`src/rtl/axi4_lite_initiator.sv`:
```
// Single-outstanding AXI4-Lite initiator.
// Turns a simple command/response handshake into AW/W/B or AR/R channel traffic.
module axi4_lite_initiator #(
  parameter int unsigned ADDRESS_WIDTH = 32,
  parameter int unsigned DATA_WIDTH    = 32,
  parameter logic [2:0]  PROT          = 3'b000
) (
  input  logic                      i_clk,
  input  logic                      i_rst_n,
  // command side
  input  logic                      i_cmd_valid,
  output logic                      o_cmd_ready,
  input  logic                      i_cmd_write,
  input  logic [ADDRESS_WIDTH-1:0]  i_cmd_addr,
  input  logic [DATA_WIDTH-1:0]     i_cmd_wdata,
  input  logic [DATA_WIDTH/8-1:0]   i_cmd_wstrb,
  // response side
  output logic                      o_rsp_valid,
  input  logic                      i_rsp_ready,
  output logic                      o_rsp_write,
  output logic [DATA_WIDTH-1:0]     o_rsp_rdata,
  output logic [1:0]                o_rsp_resp,
  // write address channel
  output logic                      o_awvalid,
  input  logic                      i_awready,
  output logic [ADDRESS_WIDTH-1:0]  o_awaddr,
  output logic [2:0]                o_awprot,
  // write data channel
  output logic                      o_wvalid,
  input  logic                      i_wready,
  output logic [DATA_WIDTH-1:0]     o_wdata,
  output logic [DATA_WIDTH/8-1:0]   o_wstrb,
  // write response channel
  input  logic                      i_bvalid,
  output logic                      o_bready,
  input  logic [1:0]                i_bresp,
  // read address channel
  output logic                      o_arvalid,
  input  logic                      i_arready,
  output logic [ADDRESS_WIDTH-1:0]  o_araddr,
  output logic [2:0]                o_arprot,
  // read data channel
  input  logic                      i_rvalid,
  output logic                      o_rready,
  input  logic [DATA_WIDTH-1:0]     i_rdata,
  input  logic [1:0]                i_rresp
);

  localparam int unsigned STRB_WIDTH = DATA_WIDTH / 8;

  // AXI4-Lite only defines 32- and 64-bit data buses
  if (DATA_WIDTH != 32 && DATA_WIDTH != 64) begin : g_bad_data_width
    $error("axi4_lite_initiator: DATA_WIDTH must be 32 or 64");
  end

  typedef enum logic [2:0] {
    IDLE    = 3'd0,
    WR_REQ  = 3'd1,
    WR_RESP = 3'd2,
    RD_REQ  = 3'd3,
    RD_DATA = 3'd4,
    RSP     = 3'd5
  } state_e;

  state_e                   state;
  logic [ADDRESS_WIDTH-1:0] addr_q;
  logic [DATA_WIDTH-1:0]    wdata_q;
  logic [STRB_WIDTH-1:0]    wstrb_q;
  logic                     write_q;
  logic                     aw_done;
  logic                     w_done;
  logic [DATA_WIDTH-1:0]    rdata_q;
  logic [1:0]               resp_q;

  logic cmd_hs;
  logic aw_hs;
  logic w_hs;
  logic aw_fin;
  logic w_fin;

  // Channel handshakes and per-channel completion including this cycle
  assign cmd_hs = i_cmd_valid & o_cmd_ready;
  assign aw_hs  = o_awvalid & i_awready;
  assign w_hs   = o_wvalid & i_wready;
  assign aw_fin = aw_done | aw_hs;
  assign w_fin  = w_done | w_hs;

  // Payloads come straight from the latched command so they stay stable while valid
  assign o_awaddr    = addr_q;
  assign o_araddr    = addr_q;
  assign o_wdata     = wdata_q;
  assign o_wstrb     = wstrb_q;
  assign o_awprot    = PROT;
  assign o_arprot    = PROT;
  assign o_rsp_write = write_q;
  assign o_rsp_rdata = rdata_q;
  assign o_rsp_resp  = resp_q;

  // Transaction sequencer with registered handshake outputs
  always_ff @(posedge i_clk or negedge i_rst_n) begin
    if (!i_rst_n) begin
      state       <= IDLE;
      o_cmd_ready <= 1'b0;
      o_rsp_valid <= 1'b0;
      o_awvalid   <= 1'b0;
      o_wvalid    <= 1'b0;
      o_bready    <= 1'b0;
      o_arvalid   <= 1'b0;
      o_rready    <= 1'b0;
      addr_q      <= '0;
      wdata_q     <= '0;
      wstrb_q     <= '0;
      write_q     <= 1'b0;
      aw_done     <= 1'b0;
      w_done      <= 1'b0;
      rdata_q     <= '0;
      resp_q      <= 2'b00;
    end else begin
      unique case (state)
        IDLE: begin
          if (cmd_hs) begin
            addr_q      <= i_cmd_addr;
            wdata_q     <= i_cmd_wdata;
            wstrb_q     <= i_cmd_wstrb;
            write_q     <= i_cmd_write;
            o_cmd_ready <= 1'b0;
            aw_done     <= 1'b0;
            w_done      <= 1'b0;
            if (i_cmd_write) begin
              o_awvalid <= 1'b1;
              o_wvalid  <= 1'b1;
              state     <= WR_REQ;
            end else begin
              o_arvalid <= 1'b1;
              state     <= RD_REQ;
            end
          end else begin
            o_cmd_ready <= 1'b1;
          end
        end

        // AW and W retire independently; B is only accepted once both are done
        WR_REQ: begin
          if (aw_hs) begin
            o_awvalid <= 1'b0;
            aw_done   <= 1'b1;
          end
          if (w_hs) begin
            o_wvalid <= 1'b0;
            w_done   <= 1'b1;
          end
          if (aw_fin && w_fin) begin
            aw_done  <= 1'b0;
            w_done   <= 1'b0;
            o_bready <= 1'b1;
            state    <= WR_RESP;
          end
        end

        WR_RESP: begin
          if (i_bvalid && o_bready) begin
            resp_q      <= i_bresp;
            rdata_q     <= '0;
            o_bready    <= 1'b0;
            o_rsp_valid <= 1'b1;
            state       <= RSP;
          end
        end

        RD_REQ: begin
          if (i_arready && o_arvalid) begin
            o_arvalid <= 1'b0;
            o_rready  <= 1'b1;
            state     <= RD_DATA;
          end
        end

        RD_DATA: begin
          if (i_rvalid && o_rready) begin
            rdata_q     <= i_rdata;
            resp_q      <= i_rresp;
            o_rready    <= 1'b0;
            o_rsp_valid <= 1'b1;
            state       <= RSP;
          end
        end

        // Hold the response until consumed; command accepted again one cycle later
        RSP: begin
          if (i_rsp_ready) begin
            o_rsp_valid <= 1'b0;
            o_cmd_ready <= 1'b1;
            state       <= IDLE;
          end
        end

        default: begin
          o_cmd_ready <= 1'b0;
          o_rsp_valid <= 1'b0;
          o_awvalid   <= 1'b0;
          o_wvalid    <= 1'b0;
          o_bready    <= 1'b0;
          o_arvalid   <= 1'b0;
          o_rready    <= 1'b0;
          state       <= IDLE;
        end
      endcase
    end
  end

endmodule

```
`config.mk`:
```
export PLATFORM = asap7
export DESIGN_NAME = axi4_lite_initiator
export DESIGN_NICKNAME = d
export VERILOG_FILES = /design/src/rtl/axi4_lite_initiator.sv
export SDC_FILE = /design/constraint.sdc
export NUM_CORES = 1
export LEC_CHECK = 0
export BUFFER_PORTS_ARGS = -buffer_cell BUFx2_ASAP7_75t_R
export CELL_PAD_IN_SITES_DETAIL_PLACEMENT = 2
export CELL_PAD_IN_SITES_GLOBAL_PLACEMENT = 2
export CORE_ASPECT_RATIO = 0.7
export CORE_MARGIN = 0.75
export CORE_UTILIZATION = 33
export CORNER = BC
export CTS_CLUSTER_DIAMETER = 8
export DETAILED_ROUTE_END_ITERATION = 6
export GPL_ROUTABILITY_DRIVEN = 1
export GPL_TIMING_DRIVEN = 0
export PLACE_DENSITY_LB_ADDON = 0.1
export SKIP_CTS_REPAIR_TIMING = 1
export SYNTH_ARGS = -nofsm -noshare
export SYNTH_HDL_FRONTEND = slang
export SYNTH_SLANG_ARGS = --single-unit
export TNS_END_PERCENT = 10
```
`constraint.sdc`:
```
# times in ps, capacitances in fF
create_clock -name i_clk -period 330 [get_ports i_clk]
set_input_delay 66 -clock i_clk [delete_from_list [all_inputs] [get_ports i_clk]]
set_output_delay 66 -clock i_clk [all_outputs]
set_load 1 [all_outputs]
```
* After elaboration in Yosys (flattened, before gate mapping) *
Cells that the tools add are included.
Widths: inputs -> output; s select.

storage, ports and cells
  register bits = 115
  output and inout bits = 148
  word-level logic and storage cells = 113
  input bits = 114
  bits in writable memories = 0
  latch bits = 0
  memory bits (read-only) = 0
  memories = 0

operators by class
  divide/modulo/power cells = 0
  add/sub/neg operators = 0
  eq/ne operators = 17
  bitwise gates (word level) = 11
  shift operators = 0
  reductions and logical operators = 25
  order comparisons = 0
  mux-type cells = 44
  multiply operators = 0

operator list
  kind                number
  $mux 32             2
  $pmux 32 s2         1
  $mux 1              21
  $ne 2x2->1 const B  10
  $reduce_or 4->1     5
  $mux 3              6
  $pmux 1 s3          6
  $pmux 3 s6          1
  $reduce_and 4->1    4
  $reduce_and 3->1    5
  $eq 3x2->1 const B  2
  $eq 3x3->1 const B  2
  $mux 2              3
  $ne 3x3->1 const B  2
  $not 1->1           6
  $reduce_and 6->1    1
  $logic_and 1x1->1   4
  $pmux 1 s2          2
  $pmux 1 s4          1
  $pmux 2 s2          1
  $reduce_and 2->1    2
  $reduce_bool 2->1   2
  $and 1x1->1         3
  $eq 3x1->1 const B  1
  3 further kinds     4

* Logic depth before layout (Yosys ltp) *
Gate-level depths: netlist of the first run.

  depth in word-level cells = 5
  depth in mapped cells = 6
  mapped depth without buffers = 5

* Least setup slack after synthesis of the first run *
OpenSTA, ideal clock, no wires.

  kind = reg2reg
  start point = register state[0]
  end point = register addr_q[0] (netlist: o_araddr[0])
  data required time = 315.3 ps
  stages on the path, launching flop included = 6
  arrival = 161.1 ps
  period minus slack after synthesis = 175.8 ps
  setup time = 14.7 ps
  setup slack = 154.2 ps
  buffers on the path = 2
  cells stage by stage = DFFASRHQNx1 AND3x2 AND3x4 BUFx4f BUFx3 AO21x1

between the ends
  word-level cells in the longest chain between the ends = 2

ends and longest elaborated chain
  element                     RTL line  source
  from (decl)                 65        state_e state;
  from (signal assigned)      102       state <= IDLE;
  from (signal assigned)      132       state <= WR_REQ;
  from (signal assigned)      135       state <= RD_REQ;
  $logic_not 3->1             119       unique case (state)
  $reduce_and 2->1 (no line)  -
  to (signal assigned)        122       addr_q <= i_cmd_addr;
  to (decl)                   66        logic [ADDRESS_WIDTH-1:0] addr_q;

Every way passes these cells.
A chain may end at the register's enable or synchronous reset.

* Final worst setup path of the first run *
  start point = register o_cmd_ready
  end point = output port o_cmd_ready

RTL lines
  element                 RTL line  source
  from (decl)             12        output logic o_cmd_ready,
  from (signal assigned)  103       o_cmd_ready <= 1'b0;
  from (signal assigned)  126       o_cmd_ready <= 1'b0;
  from (signal assigned)  138       o_cmd_ready <= 1'b1;

No word-level cell between the ends.

==> results of run 1 <==
[registers in the layout (all words and copies together), names as in the netlist, 2 cells and up]
register,cells
state,3
o_wdata,32
o_rsp_resp,2
o_wstrb,4
o_rsp_rdata,32
o_araddr,32
[cell type report]
type	instances	area (um2)	area share
tap	96	2.799	0.02472
multi-input combinational	252	25.78	0.2276
buffer	62	6.284	0.05548
clock inverter	13	1.429	0.01262
sequential	115	43.59	0.3849
timing repair buffer	257	19.25	0.1699
tie	121	5.293	0.04673
clock buffer	19	3.616	0.03193
inverter	118	5.220	0.04609
[worst max-delay path, stage by stage, from the launching register on]
cell,delay [ps]
DFFASRHQNx1,51
INVx1,22
BUFx2,19
[worst paths after layout]
check / start / to / slack (ps)
max reg2reg: state[0] / o_araddr[3] / 128
min reg2reg: o_rsp_valid / o_rsp_valid / 38
max: o_cmd_ready / o_cmd_ready / 110
min in group i_clk: i_cmd_wdata[4] / o_wdata[4] / 15
min: i_rst_n / o_rready / 8
max in group asynchronous: i_rst_n / o_araddr[2] / 223
[Yosys cell counts, types with 7 or more instances]
library cell and instances:
DFFASRHQNx1 115, AND3x1 7, INVx1 116, AND2x2 10, BUFx2 43, AO21x1 80, NAND2x1 7, BUFx3 7
NOR2x1 68, OR3x1 7, BUFx12f 7, AO22x2 27
[per-stage QoR]
stage / area, um2 / hold WS (ps) / cells
floorplan: 86.17 / 36.91 / 668
global placement: 107.6 / 38.27 / 1019
detailed placement: 108.2 / 38.44 / 1021
CTS: 113.3 / 8.175 / 1053
global route: 113.3 / 6.950 / 1053
finish: 113.3 / 7.868 / 1053
[cell families after synthesis]
| logic type | after synthesis | share of synthesized area |
|---|---|---|
| buffers and inverters | 180 | 0.1421 |
| AOI/OAI and AO/OA | 139 | 0.1866 |
| DFF | 115 | 0.5384 |
| and+or+nand+nor | 112 | 0.1298 |
| other | 2 | 0.001080 |
| xor gates and xnor gates | 1 | 0.001981 |
[power by group]
group	internal [W]	switching [W]	leakage [nW]
clock network	0.000330	0.000259	4.33
logic	0.0000284	0.0000353	55.0
registers	0.000386	0	13.6
total	0.000744	0.000294	73.0
[per-layer routing]
metal,global-route usage,vias up,part of all wire
M7,0,-,0
M6,0,0,0
M5,0.04043,0,0.068
M4,0.04057,172,0.096
M3,0.1771,433,0.45
M2,0.2095,3436,0.39
M1,-,2364,-
[cell usage in the layout, fill, tap and decap left out, drive strengths merged, types with 3 or more instances in the layout]
cell type / n
NAND2: 7
AND3: 11
NOR2: 69
OA21: 6
AO22: 33
AO21: 80
INV: 130
AOI21: 6
DFFASRHQN: 115
AND2: 10
BUF: 338
OR3: 7
TIELO: 6
OAI21: 5
TIEHI: 115
OR5: 3
==> flow_metrics.py, run 1 <==
metrics = {
    "cts": {
        "clk_latency_ps": 62,
        "cts.clk_slew.worst_paths_ps": 12,
        "cts_tree": "done",
        "cts_root_buf": "BUFx4",
        "cts.sinks": 115,
        "cts_buffers": 17,
        "htreeDepth": 4,
        "clockBufferDepth": 2,
    },
    "routing": {
        "vias": 6405,
        "wl_m2_um": 895,
        "m4WireLength_um": 220,
        "drt_iter0_markers": 146,
        "drc": 0,
        "viasPerCell": 6.083,
        "firstDrtPassIters": 3,
        "route.m3.wl_um": 1022,
        "wirelength_um": 2295,
        "post_drt_wl_per_cell_um": 2.179,
        "ant_nets": 0,
    },
    "pwr": {
        "finalPower_w": 0.001039,
        "powerDensity_nw_per_um2": 9171,
        "power_leakage_nw": 73.01,
        "irDropWorstVdd_mv": 4.076,
    },
    "final_layout": {
        "fin_util": 0.4677,
        "antennaDiodeCount": 0,
        "area_growth_pct": 39.89,
        "post_route_cells_drive_above_1_share": 0.4274,
        "fill_cells": 1625,
        "fin_nets": 1058,
    },
    "critical_path": {
        "critPathRequiredTime_ps": 264,
        "crit_fanout": 4,
        "start_kind": "register",
        "cp.arrival_ps": 154,
        "crit_type": "register to primary output",
        "cp-end-kind": "primary output",
        "rr_worst_depth": 5,
    },
    "job": {
        "cap_violations": 0,
    },
    "placement": {
        "hpwl_um": 1827,
        "place.gp.congestion": 0.5712,
        "place_ws_ps": 134.8,
        "io_buffer_count": 255,
    },
    "global_routing": {
        "grt_pass1_wl_um": 3494,
        "overflow": 0,
        "grtUsageTotal": 0.09479,
        "grt_max_degree": 59,
        "grt_pass1_vias": 6555,
    },
    "yosys": {
        "synthTopCellsByArea": "DFFASRHQNx1 (54%), AO21x1 (8.6%), NOR2x1 (7.3%), INVx1 (6.3%), AO22x2 (4.9%)",
        "netlist-cell-type-count": 38,
        "synth-seq-cells": 115,
        "netlist_instances": 549,
        "synth_ff_type": "DFFASRHQNx1",
        "yosysSeqAreaShare": 0.5384,
        "synthArstFlopShare": 1.000,
        "synth_largest_area_cell": "DFFASRHQNx1",
        "syn_avg_cell_area_um2": 0.1475,
        "ys.warnings.count": 1,
        "yosysTopAreaCellShare": 0.5384,
        "syn_area_um2": 80.96,
    },
    "floorplanning": {
        "core_area_um2": 242.1,
        "ios": 262,
        "die_x_um": 20.22,
        "die_y_um": 14.61,
        "start_util": 0.3344,
        "dieArea_um2": 295.3,
        "fp-row-count": 48,
    },
    "sta": {
        "period_minus_slack_ps": 220.0,
        "setup_viol": 0,
        "slew_viol_final": 0,
        "finalClockSkew_ps": 4.462,
        "slew_headroom": 0.7269,
        "fmax_mhz": 4546,
        "tightest_slew_ps": 87.39,
        "hold_viol": 0,
        "final.setup.tns_ps": 0,
        "rsz0062_at_grt": "false",
        "final.setup.worst_slack_ps": 110.1,
        "fin_crit_sh": 0.6665,
    },
    "run_status": {
        "status": "finished clean",
    },
    "hold_path": {
        "worstHoldPathType": "input pin to asynchronous set/reset pin",
    },
}
No activity file was read; power rests on OpenSTA's default activity.
==> run 2: changes to the inputs <==
Settings changed: CORE_UTILIZATION 33 to 31.
Clock period 330 ps to 210 ps, I/O delays scaled along.
==> run 2 against run 1 <==
Compared with the run above: die area grew 5.9%; hold slack worse by 3.9 ps; highest routed layer unchanged; critical endpoint is now o_araddr[6]; non-clock buffer count rose by 102; largest power group unchanged.
==> flow_metrics.py, run 2 (synthesis gave the netlist of run 1 again) <==
metrics = {
    "run_status": {
        "status": "finished clean",
    },
    "critical_path": {
        "cp-end-kind": "register",
        "crit_path_cell_trace": "AND3x2 > AND3x4 > BUFx4f > BUFx3 > AO21x1",
        "critical_path.top_delay_family": "simple AND/OR/NAND/NOR gates",
        "crit_buf_inv": 2,
        "cp.arrival_ps": 244,
        "start_kind": "register",
        "critPathMaxStageDelay_ps": 56,
        "critPathRequiredTime_ps": 256,
        "crit_type": "register to register",
        "worst_path_max_delay_cell": "DFFASRHQNx1",
        "rr_worst_depth": 5,
        "crit_cells": 5,
        "crit_fanout": 10,
    },
    "floorplanning": {
        "die_x_um": 20.82,
        "die_y_um": 15.02,
        "dieArea_um2": 312.7,
        "ios": 262,
        "fp-row-count": 49,
        "start_util": 0.3174,
        "core_area_um2": 255.0,
    },
    "sta": {
        "fin_crit_sh": 0.9426,
        "slew_viol_final": 0,
        "slew_headroom": 0.6417,
        "setup_viol": 0,
        "hold_viol": 0,
        "tightest_slew_ps": 114.6,
        "period_minus_slack_ps": 198.0,
        "fmax_mhz": 5052,
        "rsz0062_at_grt": "false",
        "final.setup.tns_ps": 0,
        "finalClockSkew_ps": 3.087,
    },
    "cts": {
        "cts_tree": "done",
        "clk_latency_ps": 62,
        "clockBufferDepth": 2,
        "cts.sinks": 115,
        "cts_buffers": 17,
        "cts.clk_slew.worst_paths_ps": 10,
        "cts_root_buf": "BUFx4",
        "htreeDepth": 4,
    },
    "routing": {
        "viasPerCell": 5.895,
        "vias": 6821,
        "m4WireLength_um": 202,
        "ant_nets": 0,
        "drt_iter0_markers": 125,
        "route.m3.wl_um": 1171,
        "drc": 0,
        "post_drt_wl_per_cell_um": 2.141,
        "wl_m2_um": 953,
        "wirelength_um": 2477,
        "firstDrtPassIters": 3,
    },
    "final_layout": {
        "post_route_cells_drive_above_1_share": 0.4825,
        "final_cell_mix": "BUFx2 (402), INVx1 (116), DFFASRHQNx1 (115), TIEHIx1 (115), AO21x1 (80)",
        "layout_commonest_cell": "BUFx2",
        "antennaDiodeCount": 0,
        "final-seq-area_um2": 43.59,
        "fill_cells": 1779,
        "multi_input_area_um2": 25.78,
        "area_growth_pct": 49.50,
        "fin_nets": 1160,
        "design_area_um2": 121.0,
    },
    "pwr": {
        "powerDensity_nw_per_um2": 14590,
        "irDropWorstVdd_mv": 4.718,
        "seqPwrFrac": 0.344,
        "p_int_w": 0.001335,
        "power_switching_w": 0.0004308,
        "p_clk_frac": 0.574,
        "power_leakage_nw": 77.99,
        "sw_frac_of_total": 0.2439,
        "combinationalPowerShare": 0.082,
    },
    "global_routing": {
        "grtUsageTotal": 0.09032,
        "overflow": 0,
        "grt_max_degree": 59,
        "grt_pass1_wl_um": 3535,
        "grt_pass1_vias": 6676,
    },
    "placement": {
        "io_buffer_count": 255,
        "hpwl_um": 1819,
        "place.gp.congestion": 0.5534,
        "postPlaceCellArea_um2": 108.3,
    },
    "hold_path": {
        "worstHoldPathType": "input pin to register",
        "holdPathStages": 3,
    },
    "job": {
        "cap_violations": 0,
    },
}
## run 2: worst reg2reg max path: stages (launching register included)
cell and delay, ps:
DFFASRHQNx1 56, AND3x2 36, AND3x4 26, BUFx4f 20, BUFx3 26, AO21x1 19
## run 2: metal layers
metal  GRT usage  share of wire  vias to the layer above
M1             -              -                     2568
M5       0.03912          0.061                        0
M3        0.1728           0.47                      384
M4       0.03919          0.082                      172
M2        0.1944           0.38                     3697
M7             0              0                        -
M6             0              0                        0
## run 2: layout make-up
| class | count | share of cell area |
|---|---|---|
| Clock inverter | 6 | 0.003854 |
| Clock buffer | 26 | 0.04023 |
| Buffer | 62 | 0.05192 |
| Inverter | 118 | 0.04312 |
| Sequential cell | 115 | 0.3602 |
| Timing Repair Buffer | 359 | 0.2204 |
| Tie cell | 121 | 0.04372 |
| Tap cell | 98 | 0.02361 |
| Multi-Input combinational cell | 252 | 0.2130 |
## run 2: worst paths after layout
check / start / end / slack (ps)
max in group asynchronous: i_rst_n / o_wdata[24] / 159
min reg2reg: o_rsp_valid / o_rsp_valid / 38
min: i_wready / w_done / 4
max reg2reg: state[0] / o_araddr[6] / 12
min in group asynchronous: i_rst_n / o_rsp_rdata[0] / 5
max: state[0] / o_araddr[6] / 12
## run 2: power by group through the flow
stage	sequential [W]	clock (W)	combinational, W
2_1_floorplan	0.000621	0	0.0000262
3_3_place_gp	0.000625	0	0.0000929
3_5_place_dp	0.000620	0	0.0000991
4_1_cts	0.000607	0.00103	0.0000996
5_1_grt	0.000607	0.00106	0.000153
6_report	0.000608	0.00101	0.000145
## run 2: through the flow
stage | util | setup slack [ps] | cells | hold slack [ps] | power (W)
2_1_floorplan | - | 34.18 | 668 | 25.10 | 0.0006469
3_3_place_gp | 0.4219 | 10.56 | 1021 | 38.17 | 0.0007182
3_5_place_dp | 0.4245 | 17.82 | 1023 | 38.29 | 0.0007196
4_1_cts | 0.4454 | 13.21 | 1055 | -18.53 | 0.001734
5_1_grt | 0.4746 | 5.684 | 1157 | 0.004483 | 0.001818
6_report | 0.4746 | 12.05 | 1157 | 3.999 | 0.001766
==> run 3: changes to the inputs <==
--- a/config.mk
+++ b/config.mk
@@ -16,5 +16,4 @@
 export DETAILED_ROUTE_END_ITERATION = 6
 export GPL_ROUTABILITY_DRIVEN = 1
-export GPL_TIMING_DRIVEN = 0
 export PLACE_DENSITY_LB_ADDON = 0.1
 export SKIP_CTS_REPAIR_TIMING = 1
--- a/constraint.sdc
+++ b/constraint.sdc
@@ -3,3 +3,3 @@
 set_input_delay 42 -clock i_clk [delete_from_list [all_inputs] [get_ports i_clk]]
 set_output_delay 42 -clock i_clk [all_outputs]
-set_load 1 [all_outputs]
+set_load 2 [all_outputs]
==> run 3 against run 2 <==
Compared with the run above: register-to-register slack gained 4 ps; via count is 1.9% lower; count of clock-buffer cells in the layout stayed put; first-iteration DRC count increased by 20%; worst setup slack better by 1.6 ps; final area decreased by 3.2%; die area did not move; combinational power about the same; hold slack worse by 0.76 ps; clock power is 4% higher; critical endpoint is now o_cmd_ready; largest cell class unchanged; largest power group unchanged.
==> flow_metrics.py, run 3 (synthesis gave the netlist of run 1 again) <==
metrics = {
    "global_routing": {
        "grtUsageTotal": 0.08676,
        "grt_pass1_wl_um": 3415,
        "grt_max_degree": 35,
        "grt_pass1_vias": 6383,
        "overflow": 0,
    },
    "routing": {
        "vias": 6688,
        "drt_iter0_markers": 150,
        "viasPerCell": 5.982,
        "ant_nets": 0,
        "firstDrtPassIters": 4,
        "wirelength_um": 2356,
        "post_drt_wl_per_cell_um": 2.107,
        "drc": 0,
    },
    "final_layout": {
        "fin_nets": 1122,
        "antennaDiodeCount": 0,
        "design_area_um2": 117.1,
        "layout_commonest_cell": "BUFx2",
        "area_growth_pct": 44.68,
        "final_cell_mix": "BUFx2 (360), INVx1 (116), DFFASRHQNx1 (115), TIEHIx1 (115), AO21x1 (80)",
        "post_route_cells_drive_above_1_share": 0.4627,
    },
    "floorplanning": {
        "die_x_um": 20.82,
        "die_y_um": 15.02,
        "core_area_um2": 255.0,
        "dieArea_um2": 312.7,
        "fp-row-count": 49,
        "ios": 262,
        "start_util": 0.3174,
    },
    "pwr": {
        "powerDensity_nw_per_um2": 15360,
        "irDropWorstVdd_mv": 4.991,
        "finalPower_w": 0.001800,
        "power_leakage_nw": 72.07,
    },
    "critical_path": {
        "start_kind": "register",
        "worst_path_max_delay_cell": "DFFASRHQNx1",
        "crit_type": "register to primary output",
        "cp.arrival_ps": 154,
        "critPathMaxStageDelay_ps": 51,
        "rr_worst_depth": 5,
        "cp-end-kind": "primary output",
        "crit_buf_inv": 2,
        "critical_path.top_delay_family": "flip-flops",
        "critPathRequiredTime_ps": 168,
        "crit_fanout": 4,
        "crit_path_cell_trace": "INVx1 > BUFx2",
        "crit_cells": 2,
    },
    "sta": {
        "hold_viol": 0,
        "slew_headroom": 0.6562,
        "final.setup.tns_ps": 0,
        "setup_viol": 0,
        "period_minus_slack_ps": 196.4,
        "tightest_slew_ps": 110.0,
        "finalClockSkew_ps": 3.571,
        "hold_ws_ps": 3.239,
        "fmax_mhz": 5092,
        "fin_crit_sh": 0.9352,
        "rsz0062_at_grt": "false",
        "slew_viol_final": 0,
    },
    "cts": {
        "cts_tree": "done",
        "cts_buffers": 17,
        "cts.clk_slew.worst_paths_ps": 11,
        "clockBufferDepth": 2,
        "cts.sinks": 115,
        "clk_latency_ps": 62,
        "cts_root_buf": "BUFx4",
        "htreeDepth": 4,
    },
    "job": {
        "cap_violations": 0,
    },
    "run_status": {
        "status": "finished clean",
    },
    "hold_path": {
        "worstHoldPathType": "input pin to register",
        "holdPathStages": 3,
    },
    "placement": {
        "io_buffer_count": 255,
        "postPlaceCellArea_um2": 104.0,
        "place.gp.congestion": 0.5820,
        "hpwl_um": 1734,
    },
}
==> run 3: cell types whose count changed in the layout (fill, tap and decap cells not counted) <==
cell	change
INVx5	+1
BUFx12f	-7
BUFx3	+6
INVx3	-1
BUFx16f	-2
BUFx8	+1
BUFx12	+1
BUFx6f	+6
BUFx4f	-1
BUFx2	-42
INVx4	-1
==> run 3: final timing paths <==
path / start / end / slack [ps]
min in group asynchronous: i_rst_n / o_rsp_rdata[0] / 6
max reg2reg: state[2] / o_araddr[11] / 16
max: o_cmd_ready / o_cmd_ready / 14
min reg2reg: o_rsp_valid / o_rsp_valid / 39
max in group asynchronous: i_rst_n / o_wdata[10] / 133
min: i_wready / w_done / 3
==> run 3: power breakdown <==
part           internal [W]  leakage [nW]  total, W  switching (W)
combinational     0.0000752          53.3  0.000145      0.0000693
clock              0.000691          5.14   0.00105       0.000357
sequential         0.000607          13.6  0.000607              0
total               0.00137          72.1   0.00180       0.000427
==> run 3: area by class of cell <==
type                       instances  area [um2]
clock buffer                      26       5.132
clock inverter                     5      0.4082
fill                            1755       137.9
inverter                         118       5.220
multi-input combinational        252       25.78
sequential                       115       43.59
tap                               98       2.858
tie                              121       5.293
timing repair buffer             383       28.85
==> run 3: per-stage QoR <==
stage               setup WS (ps)  utilization  std cells
finish                      13.60       0.4593       1118
global route                5.848       0.4593       1118
CTS                         10.37       0.4295       1014
detailed placement          24.79       0.4078        983
global placement            24.77       0.4078        983
floorplan                   34.14            -        668
==> run 3: routing by layer <==
metal	wire, um	up-vias	share of wire	track usage
M7	0	-	0	0
M5	126	0	0.053	0.03179
M2	889	3593	0.38	0.1903
M3	1124	440	0.48	0.1624
M4	216	164	0.092	0.04392
M1	-	2491	-	-
M6	0	0	0	0
==> run 3: tightest hold or removal path: stages <==
cell	delay, ps
BUFx2	14
AOI21x1	12
AOI211x1	8
